`config.mk`:
```
export PLATFORM = asap7
export DESIGN_NAME = noc_link_tx
export DESIGN_NICKNAME = d
export VERILOG_FILES = /design/src/rtl/noc_pkg.sv /design/src/rtl/noc_credit_counter.sv /design/src/rtl/noc_link_tx.sv
export SDC_FILE = /design/constraint.sdc
export NUM_CORES = 1
export LEC_CHECK = 0
export BUFFER_PORTS_ARGS = -buffer_cell BUFx3_ASAP7_75t_R
export CAP_MARGIN = 5
export CORE_AREA = 0.5 0.5 11 7.1
export CORNER = WC
export DETAILED_ROUTE_END_ITERATION = 16
export DIE_AREA = 0 0 11.5 7.6
export GPL_TIMING_DRIVEN = 1
export MAX_ROUTING_LAYER = M5
export PLACE_DENSITY = 0.73
export SLEW_MARGIN = 20
export SYNTH_ARGS = -nofsm -noshare
export SYNTH_HDL_FRONTEND = slang
export SYNTH_SLANG_ARGS = --single-unit
```
`constraint.sdc`:
```
# times in ps, capacitances in fF
create_clock -name clk -period 316 [get_ports clk]
set_input_delay 0 -clock clk [delete_from_list [all_inputs] [get_ports clk]]
set_output_delay 0 -clock clk [all_outputs]
set_load 2 [all_outputs]
```
`src/rtl/noc_pkg.sv`:
```
// Shared NoC link types: flit width, downstream buffer depth and the link TX FSM states.
// No logic here, so no latency or flow control of its own.
package noc_pkg;
  localparam int FLIT_W       = 16;
  localparam int LINK_CREDITS = 8;

  typedef logic [FLIT_W-1:0] flit_t;

  typedef enum logic [1:0] {
    INIT,
    SEND,
    STALL
  } tx_state_e;
endpackage

```
`src/rtl/noc_credit_counter.sv`:
```
// Up/down credit counter that saturates at MAX and flags a sticky error on overflow.
// The count updates one cycle after inc_i/dec_i; there is no flow control, inc_i and dec_i are plain per-cycle strobes.
module noc_credit_counter
  import noc_pkg::*;
#(
  parameter int MAX = LINK_CREDITS,
  parameter int W   = 4
) (
  input  logic         clk,
  input  logic         reset,
  input  logic         inc_i,
  input  logic         dec_i,
  output logic [W-1:0] cnt_o,
  output logic         err_o
);
  localparam logic [W-1:0] MaxVal = W'(MAX);

  logic [W-1:0] cnt_q, cnt_d;
  logic         err_q, err_d;

  always_comb begin
    cnt_d = cnt_q;
    err_d = err_q;
    if (inc_i && !dec_i) begin
      // A credit beyond MAX means the downstream side returned more than it was given.
      if (cnt_q == MaxVal) err_d = 1'b1;
      else                 cnt_d = cnt_q + W'(1);
    end else if (dec_i && !inc_i && cnt_q != '0) begin
      cnt_d = cnt_q - W'(1);
    end
  end

  always_ff @(posedge clk) begin
    if (!reset) begin
      cnt_q <= MaxVal;
      err_q <= 1'b0;
    end else begin
      cnt_q <= cnt_d;
      err_q <= err_d;
    end
  end

  assign cnt_o = cnt_q;
  assign err_o = err_q;
endmodule

```
`src/rtl/noc_link_tx.sv`:
```
// Drains an input buffer onto a credit-flow-controlled inter-router link; 2 cycles from buf_read_o to link_valid_o.
// Reads stop when no credit is available (counting a credit arriving this cycle) or the buffer is empty.
module noc_link_tx
  import noc_pkg::*;
#(
  parameter int DATA_W  = FLIT_W,
  parameter int CREDITS = LINK_CREDITS,
  parameter int CNT_W   = 4
) (
  input  logic              clk,
  input  logic              reset,
  input  logic              buf_empty_i,
  input  logic              buf_valid_i,
  input  logic [DATA_W-1:0] buf_data_i,
  output logic              buf_read_o,
  output logic              link_valid_o,
  output logic [DATA_W-1:0] link_data_o,
  input  logic              link_credit_i,
  output logic [CNT_W-1:0]  credit_cnt_o,
  output logic [15:0]       tx_count_o,
  output logic              err_o
);
  tx_state_e         state_q, state_d;
  logic              rd_inflight_q, rd_inflight_d;
  logic              link_valid_q, link_valid_d;
  logic [DATA_W-1:0] link_data_q, link_data_d;
  logic [15:0]       tx_count_q, tx_count_d;
  logic              proto_err_q, proto_err_d;

  logic [CNT_W-1:0]  credit_cnt;
  logic              credit_err;
  logic              have_credit;
  logic              rd;
  logic              accept;

  // The arriving credit counts toward the issue decision, so STALL can read in the cycle it leaves.
  assign have_credit = (credit_cnt != '0) || link_credit_i;
  assign rd          = reset && (state_q != INIT) && !buf_empty_i && have_credit;
  // INIT is exactly the first cycle after reset, when a stale read response may still arrive.
  assign accept      = buf_valid_i && (state_q != INIT);

  noc_credit_counter #(
    .MAX (CREDITS),
    .W   (CNT_W)
  ) u_credit (
    .clk   (clk),
    .reset (reset),
    .inc_i (link_credit_i),
    .dec_i (rd),
    .cnt_o (credit_cnt),
    .err_o (credit_err)
  );

  always_comb begin
    state_d = state_q;
    case (state_q)
      INIT:    state_d = SEND;
      SEND:    if (rd && !link_credit_i && credit_cnt == CNT_W'(1)) state_d = STALL;
      STALL:   if (link_credit_i) state_d = SEND;
      default: state_d = INIT;
    endcase
    rd_inflight_d = rd;
    link_valid_d  = accept;
    link_data_d   = accept ? buf_data_i : link_data_q;
    tx_count_d    = tx_count_q + 16'(accept);
    proto_err_d   = proto_err_q | ((state_q != INIT) && (buf_valid_i != rd_inflight_q));
  end

  always_ff @(posedge clk) begin
    if (!reset) begin
      state_q       <= INIT;
      rd_inflight_q <= 1'b0;
      link_valid_q  <= 1'b0;
      link_data_q   <= '0;
      tx_count_q    <= '0;
      proto_err_q   <= 1'b0;
    end else begin
      state_q       <= state_d;
      rd_inflight_q <= rd_inflight_d;
      link_valid_q  <= link_valid_d;
      link_data_q   <= link_data_d;
      tx_count_q    <= tx_count_d;
      proto_err_q   <= proto_err_d;
    end
  end

  assign buf_read_o   = rd;
  assign link_valid_o = link_valid_q;
  assign link_data_o  = link_data_q;
  assign credit_cnt_o = credit_cnt;
  assign tx_count_o   = tx_count_q;
  assign err_o        = proto_err_q | credit_err;
endmodule

```
==> summary.log, run 1 <==
INFO  run_status     status=complete, but fails checks
INFO  run_status     failing_checks=setup timing
INFO  logic_synthesis yosys_warnings=1
INFO  cells_and_area num-nets-final=416
INFO  setup_path     cp_data_arrival_time=360ps
INFO  hold_path      min_to=link_data_o[1]$_SDFFE_PN0P_
INFO  timing         fin_skew=10.5ps
INFO  timing         fmax=2.78GHz
INFO  setup_path     crit_required=316ps
INFO  setup_path     worstRegToRegCells=5
INFO  hold_path      min_from=buf_data_i[1]
INFO  global_route   grt_usage=0.127
INFO  setup_path     r2r-end=tx_count_o[8]$_SDFF_PN0_
INFO  clocking       clk_transition_reported_paths=66ps
INFO  cells_and_area finish.utilization=0.669
INFO  die            start_util=0.466
INFO  cells_and_area area.growth.synth_to_final=43.5%
INFO  setup_path     path_cells=AND3x1 > BUFx3 > AND3x2 > NOR2x1 > BUFx3
INFO  cells_and_area drive_above_1_share=0.558
INFO  place          portBuffers=59
INFO  die            rows=24
INFO  routing        drtIter0Drc=39
INFO  global_route   global_route_wire_length_before_repair=1130um
INFO  setup_path     critPathMaxFanout=4
INFO  logic_synthesis synthesis.area_per_instance=0.121squm
INFO  timing         hold_slack=5.39ps
INFO  global_route   first_global_vias=2577
INFO  setup_path     most_common_cell_on_crit_path=BUFx3_ASAP7_75t_R
INFO  logic_synthesis synth_area=31.5squm
INFO  timing         setup_viol_count_final=39
INFO  clocking       tritoncts_num_sinks=42
INFO  cells_and_area multi_input_area=15.7squm
INFO  setup_path     critical_path_class=flip-flop to output port
INFO  setup_path     cp-start-kind=flip-flop
INFO  place          hpwl=458um
INFO  place          placement.setup.worst_slack=-30.8ps
INFO  routing        drcViolationCount=0
INFO  setup_path     worst_path_largest_cell_delay=99ps
INFO  logic_synthesis synth_sequential_area_ratio=0.389
INFO  cells_and_area final_cells=444
INFO  global_route   global_route_total_overflow=0
INFO  routing        drtPass1Iterations=3
INFO  die            die_h=7.60um
INFO  setup_path     cpMaxStageDelayCell=DFFHQNx1_ASAP7_75t_R
INFO  timing         timing.setup.tns=-789ps
INFO  routing        detail-route-antenna-nets=0
INFO  cells_and_area layout.cells.most_common=BUFx2_ASAP7_75t_R
INFO  logic_synthesis synthArstFlopShare=0
INFO  flow_run       cap_violations=0
INFO  cells_and_area num-fill-cells=355
INFO  die            die-area=87.4squm
INFO  clocking       clk_latency=83ps
INFO  clocking       htreeDepth=2
INFO  timing         finalCritPeriodShare=1.14
INFO  timing         grt_setup_unrepaired=true
INFO  setup_path     r2r_setup_slack=-41ps
INFO  power          p_leak=643nW
INFO  logic_synthesis synth.ff_latch_count=42
INFO  timing         finalWorstPathRequiredPeriod=360ps
INFO  die            num_io_pins=60
INFO  logic_synthesis count_of_mapped_cells_out_of_synthesis=261
INFO  routing        routed_wire_length_per_instance=1.55um
INFO  power          worst_ir_drop_vdd=0.00312V
INFO  logic_synthesis synth_ff_type=DFFHQNx1_ASAP7_75t_R
INFO  routing        via_per_inst=6.24
INFO  place          globalplace.congestion=0.577
INFO  timing         slew_viol_final=0
INFO  clocking       cts_root_buf=BUFx2_ASAP7_75t_R
INFO  timing         max_slew_margin=0.705
INFO  timing         setup_slack=-43.9ps
INFO  timing         tightestPinTransition=94.4ps
INFO  routing        route.vias.total=2772
INFO  clocking       clock_path_buffers=2
INFO  logic_synthesis yosysUniqueCellTypes=31
INFO  routing        totalWireLength=688um
INFO  clocking       tritoncts_clock_tree=done
INFO  cells_and_area final_cell_mix=82 x BUFx2_ASAP7_75t_R, 71 x BUFx3_ASAP7_75t_R, 43 x INVx1_ASAP7_75t_R
INFO  cells_and_area seq_area=12.2squm
INFO  clocking       cts_buffers=5
INFO  die            floorplan.core_area=67.5squm
INFO  place          post-place-cells=377
INFO  setup_path     rr_startpoint=tx_count_o[1]$_SDFF_PN0_
INFO  power          power_density=6220mW/mm^2
INFO  hold_path      hold_path_class=primary input to flip-flop
INFO  hold_path      whs_path_depth=4
INFO  global_route   grt_max_degree=20
INFO  logic_synthesis synth_fp_nets=282
INFO  die            chipWidth=11.5um
INFO  cells_and_area num_antenna_cells=0
INFO  timing         final_hold_violation_count=0
INFO  setup_path     worstSetupEndpointType=output port
flip-flops by register name (all words and copies together), names as in the netlist:
signal and flops:
tx_count_o 16, u_credit.cnt_o 4, link_data_o 16, link_valid_o 1, u_credit.err_o 1, rd_inflight_q 1
proto_err_q 1, state_q 2
cell type report:
type / instances / share of cell area
Sequential cell: 42 / 0.271
Timing Repair Buffer: 156 / 0.288
Clock buffer: 7 / 0.0171
Inverter: 44 / 0.0429
Tap cell: 48 / 0.0310
Clock inverter: 1 / 0.00161
Multi-Input combinational cell: 146 / 0.349
worst max-delay path by stage:
stage	start	endpoint	slack [ps]	depth (start not counted)
after floorplan	tx_count_o[1]$_SDFF_PN0_	tx_count_o[15]$_SDFF_PN0_	-41	5
after global placement	tx_count_o[1]$_SDFF_PN0_	tx_count_o[15]$_SDFF_PN0_	-23	5
after detailed placement	tx_count_o[1]$_SDFF_PN0_	tx_count_o[8]$_SDFF_PN0_	-31	5
after CTS	tx_count_o[1]$_SDFF_PN0_	tx_count_o[8]$_SDFF_PN0_	-43	5
after global routing	u_credit.cnt_o[1]$_SDFFE_PN0P_	buf_read_o	-60	5
final	u_credit.cnt_o[1]$_SDFFE_PN0P_	buf_read_o	-44	5
power breakdown:
| group | switching (mW) | internal, mW | leakage, nW | total [mW] |
|---|---|---|---|---|
| clock | 0.0403 | 0.0346 | 14.3 | 0.0749 |
| sequential | 0.00271 | 0.131 | 112 | 0.134 |
| combinational | 0.0313 | 0.0407 | 516 | 0.0725 |
cells by family after synthesis:
family	synth area share
AOI/OAI and AO/OA	0.237
and+or+nand+nor	0.220
DFF	0.389
xor gates and xnor gates	0.0204
buffers and inverters	0.133
Yosys cell counts (3+ instances only):
| cell type | n | area, sq um |
|---|---|---|
| OR3x1_ASAP7_75t_R | 11 | 0.962 |
| INVx1_ASAP7_75t_R | 44 | 1.92 |
| AND3x1_ASAP7_75t_R | 14 | 1.22 |
| OA21x2_ASAP7_75t_R | 6 | 0.612 |
| DFFHQNx1_ASAP7_75t_R | 42 | 12.2 |
| BUFx2_ASAP7_75t_R | 28 | 2.04 |
| XNOR2x2_ASAP7_75t_R | 3 | 0.481 |
| AND2x2_ASAP7_75t_R | 12 | 1.05 |
| NOR2x1_ASAP7_75t_R | 9 | 0.787 |
| OR4x1_ASAP7_75t_R | 3 | 0.306 |
| OAI21x1_ASAP7_75t_R | 7 | 0.816 |
| NAND2x1_ASAP7_75t_R | 7 | 0.612 |
| AND4x1_ASAP7_75t_R | 4 | 0.408 |
| AND5x1_ASAP7_75t_R | 7 | 0.816 |
| AO21x1_ASAP7_75t_R | 27 | 2.36 |
| OA211x2_ASAP7_75t_R | 18 | 2.10 |
through the flow:
| step | power, mW | area (sq um) |
|---|---|---|
| floorplan | 0.179 | 31.7 |
| global placement | 0.198 | 39.2 |
| detailed placement | 0.198 | 39.2 |
| CTS | 0.278 | 44.1 |
| global route | 0.289 | 45.2 |
| finish | 0.281 | 45.2 |
critical path: cells and delay by family (launching register included):
family,cells,cell delay (ps)
AND/OR/NAND/NOR,3,115
flip-flops,1,99
buffers and inverters,2,65
repair_timing:
action                     CTS  global route
hold buffers                40             4
cloned                       2             0
gates resized for setup     14             9
setup buffers                9             4
setup endpoints to repair   32            41
pin swaps                   25            20
hold endpoints to repair    30             4
routing by layer:
| metal | part of all wire | GRT usage | vias to the layer above | wire length [um] |
|---|---|---|---|---|
| M5 | 0.029 | 0.0279 | 0 | 20 |
| M7 | 0 | - | - | 0 |
| M2 | 0.43 | 0.241 | 1445 | 298 |
| M4 | 0.093 | 0.0331 | 29 | 64 |
| M1 | - | - | 1144 | - |
| M3 | 0.44 | 0.178 | 154 | 305 |
| M6 | 0 | - | 0 | 0 |
No activity file was read; power rests on OpenSTA's default activity.
==> run 2, diff against run 1 <==
Settings changed: CORE_AREA 0.5 0.5 11 7.1 to 0.5 0.5 10.9 7, CTS_CLUSTER_SIZE from default to 28, DIE_AREA 0 0 11.5 7.6 to 0 0 11.4 7.5, PLACE_DENSITY 0.73 to 0.72, SYNTH_HIERARCHICAL from default to 1, SYNTH_MINIMUM_KEEP_SIZE from default to 0.
==> run 2 against run 1 <==
Worst setup slack worse by 70 ps. Sequential share of layout area up 1.6 points. Routed wire length shrank 11%. Synthesized cell count fell by 5.0%. The flow still finishes with violations (setup timing). Die area is 2.2% lower.
==> summary.log, run 2 <==
INFO  clocking       tritoncts_num_sinks=42 [unchanged]
INFO  routing        via_per_inst=6.05 [-3.1%]
INFO  logic_synthesis synth_fp_nets=270 [-4.3%]
INFO  place          portBuffers=59 [unchanged]
INFO  die            die_h=7.50um [-1.3%]
INFO  logic_synthesis synth_sequential_area_ratio=0.405 [+0.0158]
INFO  logic_synthesis synth.ff_latch_count=42 [unchanged]
INFO  timing         tightestPinTransition=138ps [+43.6 ps]
INFO  routing        totalWireLength=613um [-11%]
INFO  clocking       clk_transition_reported_paths=60ps [-5 ps]
INFO  logic_synthesis synthTopCellsByArea=DFFHQNx1_ASAP7_75t_R 40%, AO21x1_ASAP7_75t_R 7.2%, OA211x2_ASAP7_75t_R 6.9%
INFO  power          power_density=6930mW/mm^2 [+11%]
INFO  timing         max_slew_margin=0.569 [-0.136]
INFO  timing         slew_viol_final=0 [unchanged]
INFO  die            rows=23 [-4.2%]
INFO  cells_and_area drive_above_1_share=0.545 [-0.0133]
INFO  power          p_sw_frac=0.279 [+0.0147]
INFO  cells_and_area num-nets-final=401 [-3.6%]
INFO  power          power.share.clock=0.234 [-0.032]
INFO  cells_and_area num_antenna_cells=0 [unchanged]
INFO  place          placement.setup.worst_slack=-110ps [-79.6 ps]
INFO  setup_path     startpoint=state_q[1]$_SDFFE_PN0P_
INFO  global_route   grt_max_degree=41 [+110%]
INFO  setup_path     r2r_setup_slack=-114ps [-73 ps]
INFO  routing        routed.top_layer=M5
INFO  setup_path     cp-start-kind=flip-flop
INFO  logic_synthesis synth_area=30.3squm [-3.9%]
INFO  run_status     failing_checks=setup timing
INFO  die            die-area=85.5squm [-2.2%]
INFO  clocking       htreeDepth=2 [unchanged]
INFO  routing        drtIter0Drc=65 [+67%]
INFO  logic_synthesis synthArstFlopShare=0 [unchanged]
INFO  setup_path     worstSetupEndpointType=flip-flop
INFO  place          postPlaceCellArea=38.3squm [-2.2%]
INFO  clocking       tritoncts_clock_tree=done
INFO  power          logic_pwr_share=0.301 [+0.043]
INFO  cells_and_area layout.cells.most_common=BUFx2_ASAP7_75t_R
INFO  hold_path      hold_path_class=primary input to flip-flop
INFO  logic_synthesis yosys_warnings=33 [+32]
INFO  power          power_switching=0.0824mW [+11%]
INFO  global_route   first_global_vias=2441 [-5.3%]
INFO  routing        routed_wire_length_per_instance=1.44um [-7.1%]
INFO  die            start_util=0.472 [+0.00624]
INFO  timing         fmax=2.33GHz [-16%]
INFO  power          worst_ir_drop_vdd=0.00488V [+56%]
INFO  timing         fin_skew=7.81ps [-2.67 ps]
INFO  clocking       clock_path_buffers=2 [unchanged]
INFO  power          seq_power_share=0.465 [-0.010]
INFO  place          hpwl=433um [-5.4%]
INFO  logic_synthesis count_of_mapped_cells_out_of_synthesis=248 [-5.0%]
INFO  routing        m3_length=284um [-6.9%]
INFO  timing         finalWorstPathRequiredPeriod=430ps [+70.2 ps]
INFO  run_status     status=complete, but fails checks
INFO  logic_synthesis synthesis.area_per_instance=0.122squm [+1.1%]
INFO  power          p_leak=599nW [-6.8%]
INFO  cells_and_area final_cell_mix=85 x BUFx2_ASAP7_75t_R, 68 x BUFx3_ASAP7_75t_R, 47 x INVx1_ASAP7_75t_R
INFO  setup_path     r2r-end=u_credit/cnt_o[2]$_SDFFE_PN0P_
INFO  logic_synthesis synth.largest_area_cell=DFFHQNx1_ASAP7_75t_R
INFO  clocking       clk_latency=80ps [-3 ps]
INFO  timing         grt_setup_unrepaired=true
INFO  routing        detailed_routing_wirelength_on_m2=258um [-13%]
INFO  clocking       cts_buffers=5 [unchanged]
INFO  global_route   grt_usage=0.116 [-0.0116]
INFO  logic_synthesis yosys.area.top_type_share=0.405 [+0.0158]
INFO  power          internal_power=0.213mW [+3.1%]
INFO  global_route   global_route_wire_length_before_repair=1020um [-9.6%]
INFO  routing        drcViolationCount=0 [unchanged]
INFO  timing         setup_viol_count_final=40 [+2.6%]
INFO  die            chipWidth=11.4um [-0.87%]
INFO  timing         final_hold_violation_count=0 [unchanged]
INFO  power          report.power.total=0.296mW [+5.2%]
INFO  clocking       cts_root_buf=BUFx2_ASAP7_75t_R
INFO  setup_path     critPathMaxFanout=3 [-1]
INFO  die            num_io_pins=60 [unchanged]
INFO  flow_run       cap_violations=0 [unchanged]
INFO  routing        drtPass1Iterations=2 [-1]
INFO  setup_path     crit_required=383ps [+67 ps]
INFO  logic_synthesis synth_ff_type=DFFHQNx1_ASAP7_75t_R
INFO  setup_path     worstRegToRegCells=8 [+3]
INFO  setup_path     rr_startpoint=state_q[1]$_SDFFE_PN0P_
INFO  die            floorplan.core_area=64.0squm [-5.2%]
INFO  cells_and_area finish.utilization=0.666 [-0.00277]
INFO  routing        detail-route-antenna-nets=0 [unchanged]
INFO  timing         timing.setup.tns=-2497ps [-1708 ps]
INFO  logic_synthesis yosysMostFrequentCell=INVx1_ASAP7_75t_R
INFO  cells_and_area postLayoutCellArea=42.7squm [-5.6%]
INFO  setup_path     cp_data_arrival_time=497ps [+137 ps]
INFO  timing         setup_slack=-114ps [-70.2 ps]
INFO  setup_path     critical_path_class=flip-flop to flip-flop
INFO  setup_path     cp-endpoint=u_credit/cnt_o[2]$_SDFFE_PN0P_
INFO  cells_and_area area.growth.synth_to_final=41.0%
INFO  place          globalplace.congestion=0.559 [-3.1%]
INFO  timing         finalCritPeriodShare=1.36 [+0.222]
INFO  routing        route.vias.total=2578 [-7.0%]
INFO  logic_synthesis post_synth_most_frequent_cells=47 x INVx1_ASAP7_75t_R, 42 x DFFHQNx1_ASAP7_75t_R, 26 x BUFx2_ASAP7_75t_R
INFO  global_route   global_route_total_overflow=0 [unchanged]
INFO  logic_synthesis yosysUniqueCellTypes=33 [+6.5%]
INFO  routing        detailroute.wirelength.m4=47um [-27%]
run 2: critical path: stages, from the launching register on:
cell	delay, ps
DFFHQNx1_ASAP7_75t_R	98
NAND2x1_ASAP7_75t_R	34
AND3x1_ASAP7_75t_R	45
OA21x2_ASAP7_75t_R	43
NOR2x2_ASAP7_75t_R	20
FAx1_ASAP7_75t_R	57
OR3x1_ASAP7_75t_R	41
AND4x1_ASAP7_75t_R	46
OA21x2_ASAP7_75t_R	32
run 2: worst min-delay path by stage:
stage	startpoint	endpoint	slack, ps	depth (start not counted)
floorplan	reset	u_credit/cnt_o[2]$_SDFFE_PN0P_	5	1
global placement	buf_data_i[7]	link_data_o[7]$_SDFFE_PN0P_	54	2
detailed placement	buf_data_i[4]	link_data_o[4]$_SDFFE_PN0P_	54	2
CTS	buf_valid_i	link_valid_o$_SDFF_PN0_	3	4
global route	buf_valid_i	link_valid_o$_SDFF_PN0_	3	4
finish	buf_valid_i	link_valid_o$_SDFF_PN0_	4	4
run 2: layout make-up:
| class | instances | area (sq um) |
|---|---|---|
| Clock buffer | 8 | 0.758 |
| Timing Repair Buffer | 151 | 12.2 |
| Sequential cell | 42 | 12.2 |
| Tap cell | 46 | 1.34 |
| Inverter | 49 | 2.20 |
| Fill cell | 359 | 21.4 |
| Multi-Input combinational cell | 130 | 13.9 |
run 2: power groups by stage:
stage / Sequential (mW) / Clock [mW] / Combinational [mW]
floorplan: 0.146 / 0 / 0.0517
global placement: 0.143 / 0 / 0.0803
detailed placement: 0.143 / 0 / 0.0810
CTS: 0.137 / 0.0691 / 0.0887
global route: 0.138 / 0.0727 / 0.0933
finish: 0.137 / 0.0692 / 0.0889
run 2: kinds of logic (layout without fill, tap and decap cells):
family                   Yosys count  after routing  share of synthesized area
buffers and inverters             76            208                      0.140
AO/OA/AOI/OAI                     67             67                      0.241
AND/OR/NAND/NOR                   57             57                      0.179
flip-flops                        42             42                      0.405
XOR/XNOR                           5              5                     0.0275
adder cells (fa/ha/maj)            1              1                    0.00675
run 2: timing repair:
item	CTS	global route
gates resized for setup	8	2
endpoints found under the hold margin	20	0
hold buffers	38	0
setup buffers	8	2
endpoints found under the setup margin	40	40
pin swaps	10	4
run 2: routing by layer:
layer / GRT usage / vias up
M7: - / -
M6: - / 0
M5: 0.0266 / 0
M4: 0.0314 / 39
M3: 0.169 / 132
M2: 0.207 / 1332
M1: - / 1075
run 2: per-stage QoR:
stage	cells	hold WS, ps
2_1_floorplan	248	4.97
4_1_cts	425	3.33
3_3_place_gp	371	53.8
6_report	426	4.10
3_5_place_dp	371	54.0
5_1_grt	426	2.96
==> run 3, diff against run 2 <==
Settings changed: BUFFER_PORTS_ARGS -buffer_cell BUFx3_ASAP7_75t_R to -buffer_cell BUFx2_ASAP7_75t_R.
==> run 3 against run 2 <==
The flow still finishes with violations (setup timing). Non-clock buffer count fell by 1. Maximum frequency rose by 1.7%. Die area did not move. Register-to-register slack better by 7 ps. Sequential power barely moved. Utilization fell by 1.5 points. Combinational power down 2.9%. Sequential share of layout area grew 0.67 points. Largest cell class unchanged.
==> summary.log, run 3 (synthesis gave the netlist of run 2 again) <==
INFO  power          report.power.total=0.289mW [-2.1%]
INFO  global_route   first_global_vias=2473 [+1.3%]
INFO  clocking       tritoncts_clock_tree=done
INFO  setup_path     worstSetupEndpointType=flip-flop
INFO  timing         max_slew_margin=0.611 [+0.0425]
INFO  routing        drtPass1Iterations=3 [+1]
INFO  routing        via_per_inst=6.16 [+1.8%]
INFO  setup_path     r2r-end=u_credit/cnt_o[2]$_SDFFE_PN0P_
INFO  setup_path     worst_path_largest_cell_delay=96ps [-2 ps]
INFO  setup_path     path_delay_family=simple AND/OR/NAND/NOR gates
INFO  clocking       clk_latency=81ps [+2 ps]
INFO  global_route   grt_usage=0.117 [+0.00165]
INFO  cells_and_area num_antenna_cells=0 [unchanged]
INFO  place          placement.setup.worst_slack=-103ps [+7.26 ps]
INFO  place          post-place-cells=371 [unchanged]
INFO  clocking       cts_root_buf=BUFx2_ASAP7_75t_R
INFO  routing        detail-route-antenna-nets=0 [unchanged]
INFO  die            die_h=7.50um [unchanged]
INFO  timing         fin_skew=7.94ps [+0.131 ps]
INFO  global_route   global_route_wire_length_before_repair=1040um [+1.3%]
INFO  clocking       tritoncts_num_sinks=42 [unchanged]
INFO  routing        routed_wire_length_per_instance=1.49um [+3.7%]
INFO  timing         timing.setup.tns=-2273ps [+224 ps]
INFO  timing         slew_viol_final=0 [unchanged]
INFO  setup_path     r2r_setup_slack=-107ps [+7 ps]
INFO  setup_path     most_common_cell_on_crit_path=OA21x2_ASAP7_75t_R
INFO  power          worst_ir_drop_vdd=0.00478V [-2.0%]
INFO  timing         final_hold_violation_count=0 [unchanged]
INFO  flow_run       cap_violations=0 [unchanged]
INFO  place          portBuffers=59 [unchanged]
INFO  run_status     status=complete, but fails checks
INFO  cells_and_area finish.utilization=0.651 [-0.0153]
INFO  die            num_io_pins=60 [unchanged]
INFO  cells_and_area num-nets-final=400 [-0.25%]
INFO  power          power_density=6940mW/mm^2 [+0.16%]
INFO  setup_path     critical_path_class=flip-flop to flip-flop
INFO  cells_and_area num-fill-cells=376 [+4.7%]
INFO  routing        routed.top_layer=M5
INFO  global_route   grt_max_degree=23 [-44%]
INFO  global_route   global_route_total_overflow=0 [unchanged]
INFO  hold_path      min_to=link_valid_o$_SDFF_PN0_
INFO  routing        route.vias.total=2617 [+1.5%]
INFO  cells_and_area seq_area=12.2squm [unchanged]
INFO  routing        drcViolationCount=0 [unchanged]
INFO  hold_path      hold_path_class=primary input to flip-flop
INFO  setup_path     path_cells=NAND2x1 > AND3x1 > OA21x2 > NOR2x2 > FAx1 > OR3x1 > AND4x1 > OA21x2
INFO  timing         finalCritPeriodShare=1.34 [-0.0222]
INFO  power          p_leak=551nW [-7.9%]
INFO  timing         setup_slack=-107ps [+7.00 ps]
INFO  cells_and_area layout.cells.most_common=BUFx2_ASAP7_75t_R
INFO  clocking       clk_transition_reported_paths=58ps [-2 ps]
INFO  setup_path     cp_data_arrival_time=490ps [-6 ps]
INFO  setup_path     rr_startpoint=state_q[1]$_SDFFE_PN0P_
INFO  die            chipWidth=11.4um [unchanged]
INFO  setup_path     crit_required=383ps [about the same]
INFO  cells_and_area final_cells=425 [-0.23%]
INFO  setup_path     cpMaxStageDelayCell=DFFHQNx1_ASAP7_75t_R
INFO  hold_path      min_from=buf_valid_i
INFO  clocking       clock_path_buffers=2 [unchanged]
INFO  place          hpwl=455um [+5.1%]
INFO  clocking       htreeDepth=2 [unchanged]
INFO  timing         tightestPinTransition=124ps [-13.6 ps]
INFO  timing         grt_setup_unrepaired=true
INFO  routing        detailed_routing_wirelength_on_m2=263um [+1.9%]
INFO  hold_path      whs_path_depth=4 [unchanged]
INFO  routing        m3_length=299um [+5.3%]
INFO  die            floorplan.core_area=64.0squm [unchanged]
INFO  cells_and_area drive_above_1_share=0.544 [-0.00120]
INFO  cells_and_area final_cell_mix=142 x BUFx2_ASAP7_75t_R, 47 x INVx1_ASAP7_75t_R, 42 x DFFHQNx1_ASAP7_75t_R
INFO  cells_and_area area.growth.synth_to_final=37.8%
INFO  place          globalplace.congestion=0.529 [-5.4%]
INFO  setup_path     critPathMaxFanout=3 [unchanged]
INFO  timing         fmax=2.36GHz [+1.7%]
INFO  timing         finalWorstPathRequiredPeriod=423ps [-7.00 ps]
INFO  die            start_util=0.472 [unchanged]
INFO  timing         setup_viol_count_final=40 [unchanged]
INFO  setup_path     cp-start-kind=flip-flop
INFO  die            die-area=85.5squm [unchanged]
INFO  die            rows=23 [unchanged]
INFO  routing        drtIter0Drc=28 [-57%]
INFO  run_status     failing_checks=setup timing
INFO  routing        detailroute.wirelength.m4=45um [-4.3%]
INFO  setup_path     timing.critical_path.buf_inv=0 [unchanged]
INFO  routing        totalWireLength=634um [+3.4%]
INFO  setup_path     worstRegToRegCells=8 [unchanged]
INFO  cells_and_area multi_input_area=13.9squm [unchanged]
INFO  setup_path     cp.depth=8 [unchanged]
INFO  clocking       cts_buffers=5 [unchanged]
[run 3: cell types whose count changed in the layout (fill, tap and decap cells not counted), sizes merged]
cell / change
BUF: -1
[run 3: worst max path at each step]
stage / start / to / slack [ps]
finish: state_q[1]$_SDFFE_PN0P_ / u_credit/cnt_o[2]$_SDFFE_PN0P_ / -107
global route: state_q[1]$_SDFFE_PN0P_ / u_credit/cnt_o[2]$_SDFFE_PN0P_ / -124
CTS: state_q[1]$_SDFFE_PN0P_ / u_credit/cnt_o[2]$_SDFFE_PN0P_ / -101
detailed placement: state_q[0]$_SDFFE_PN0P_ / u_credit/cnt_o[2]$_SDFFE_PN0P_ / -103
global placement: state_q[0]$_SDFFE_PN0P_ / u_credit/cnt_o[2]$_SDFFE_PN0P_ / -95
floorplan: state_q[0]$_SDFFE_PN0P_ / u_credit/cnt_o[2]$_SDFFE_PN0P_ / -221
[run 3: tightest hold or removal path, delay by kind of cell]
family	cells	cell delay (ps)
and+or+nand+nor	1	28
buffers and inverters	3	88
[run 3: metal layers]
layer / vias up / GRT usage
M1: 1073 / -
M2: 1371 / 0.210
M3: 134 / 0.173
M4: 39 / 0.0309
M5: 0 / 0.0281
M6: 0 / -
M7: - / -
[run 3: cell type report]
class                      count  area share
clock buffer                   8      0.0171
inverter                      49      0.0528
sequential                    42       0.294
tap                           46      0.0322
timing repair buffer         150       0.271
multi-input combinational    130       0.333
[run 3: metrics by stage]
step | hold slack (ps) | instance area (sq um)
2_1_floorplan | 4.97 | 30.8
3_3_place_gp | 55.8 | 37.5
4_1_cts | 5.22 | 41.1
6_report | 9.75 | 41.7
3_5_place_dp | 56.1 | 37.5
5_1_grt | 5.26 | 41.7
[run 3: where the power goes]
group | switching (mW) | internal [mW]
clock | 0.0395 | 0.0261
combinational | 0.0400 | 0.0458
sequential | 0.00318 | 0.134
[run 3: timing repair]
item	CTS	global route
setup buffers	4	7
hold endpoints to repair	20	0
endpoints found under the setup margin	40	40
hold buffers	35	0
pin swaps	8	2
resized for setup	1	4
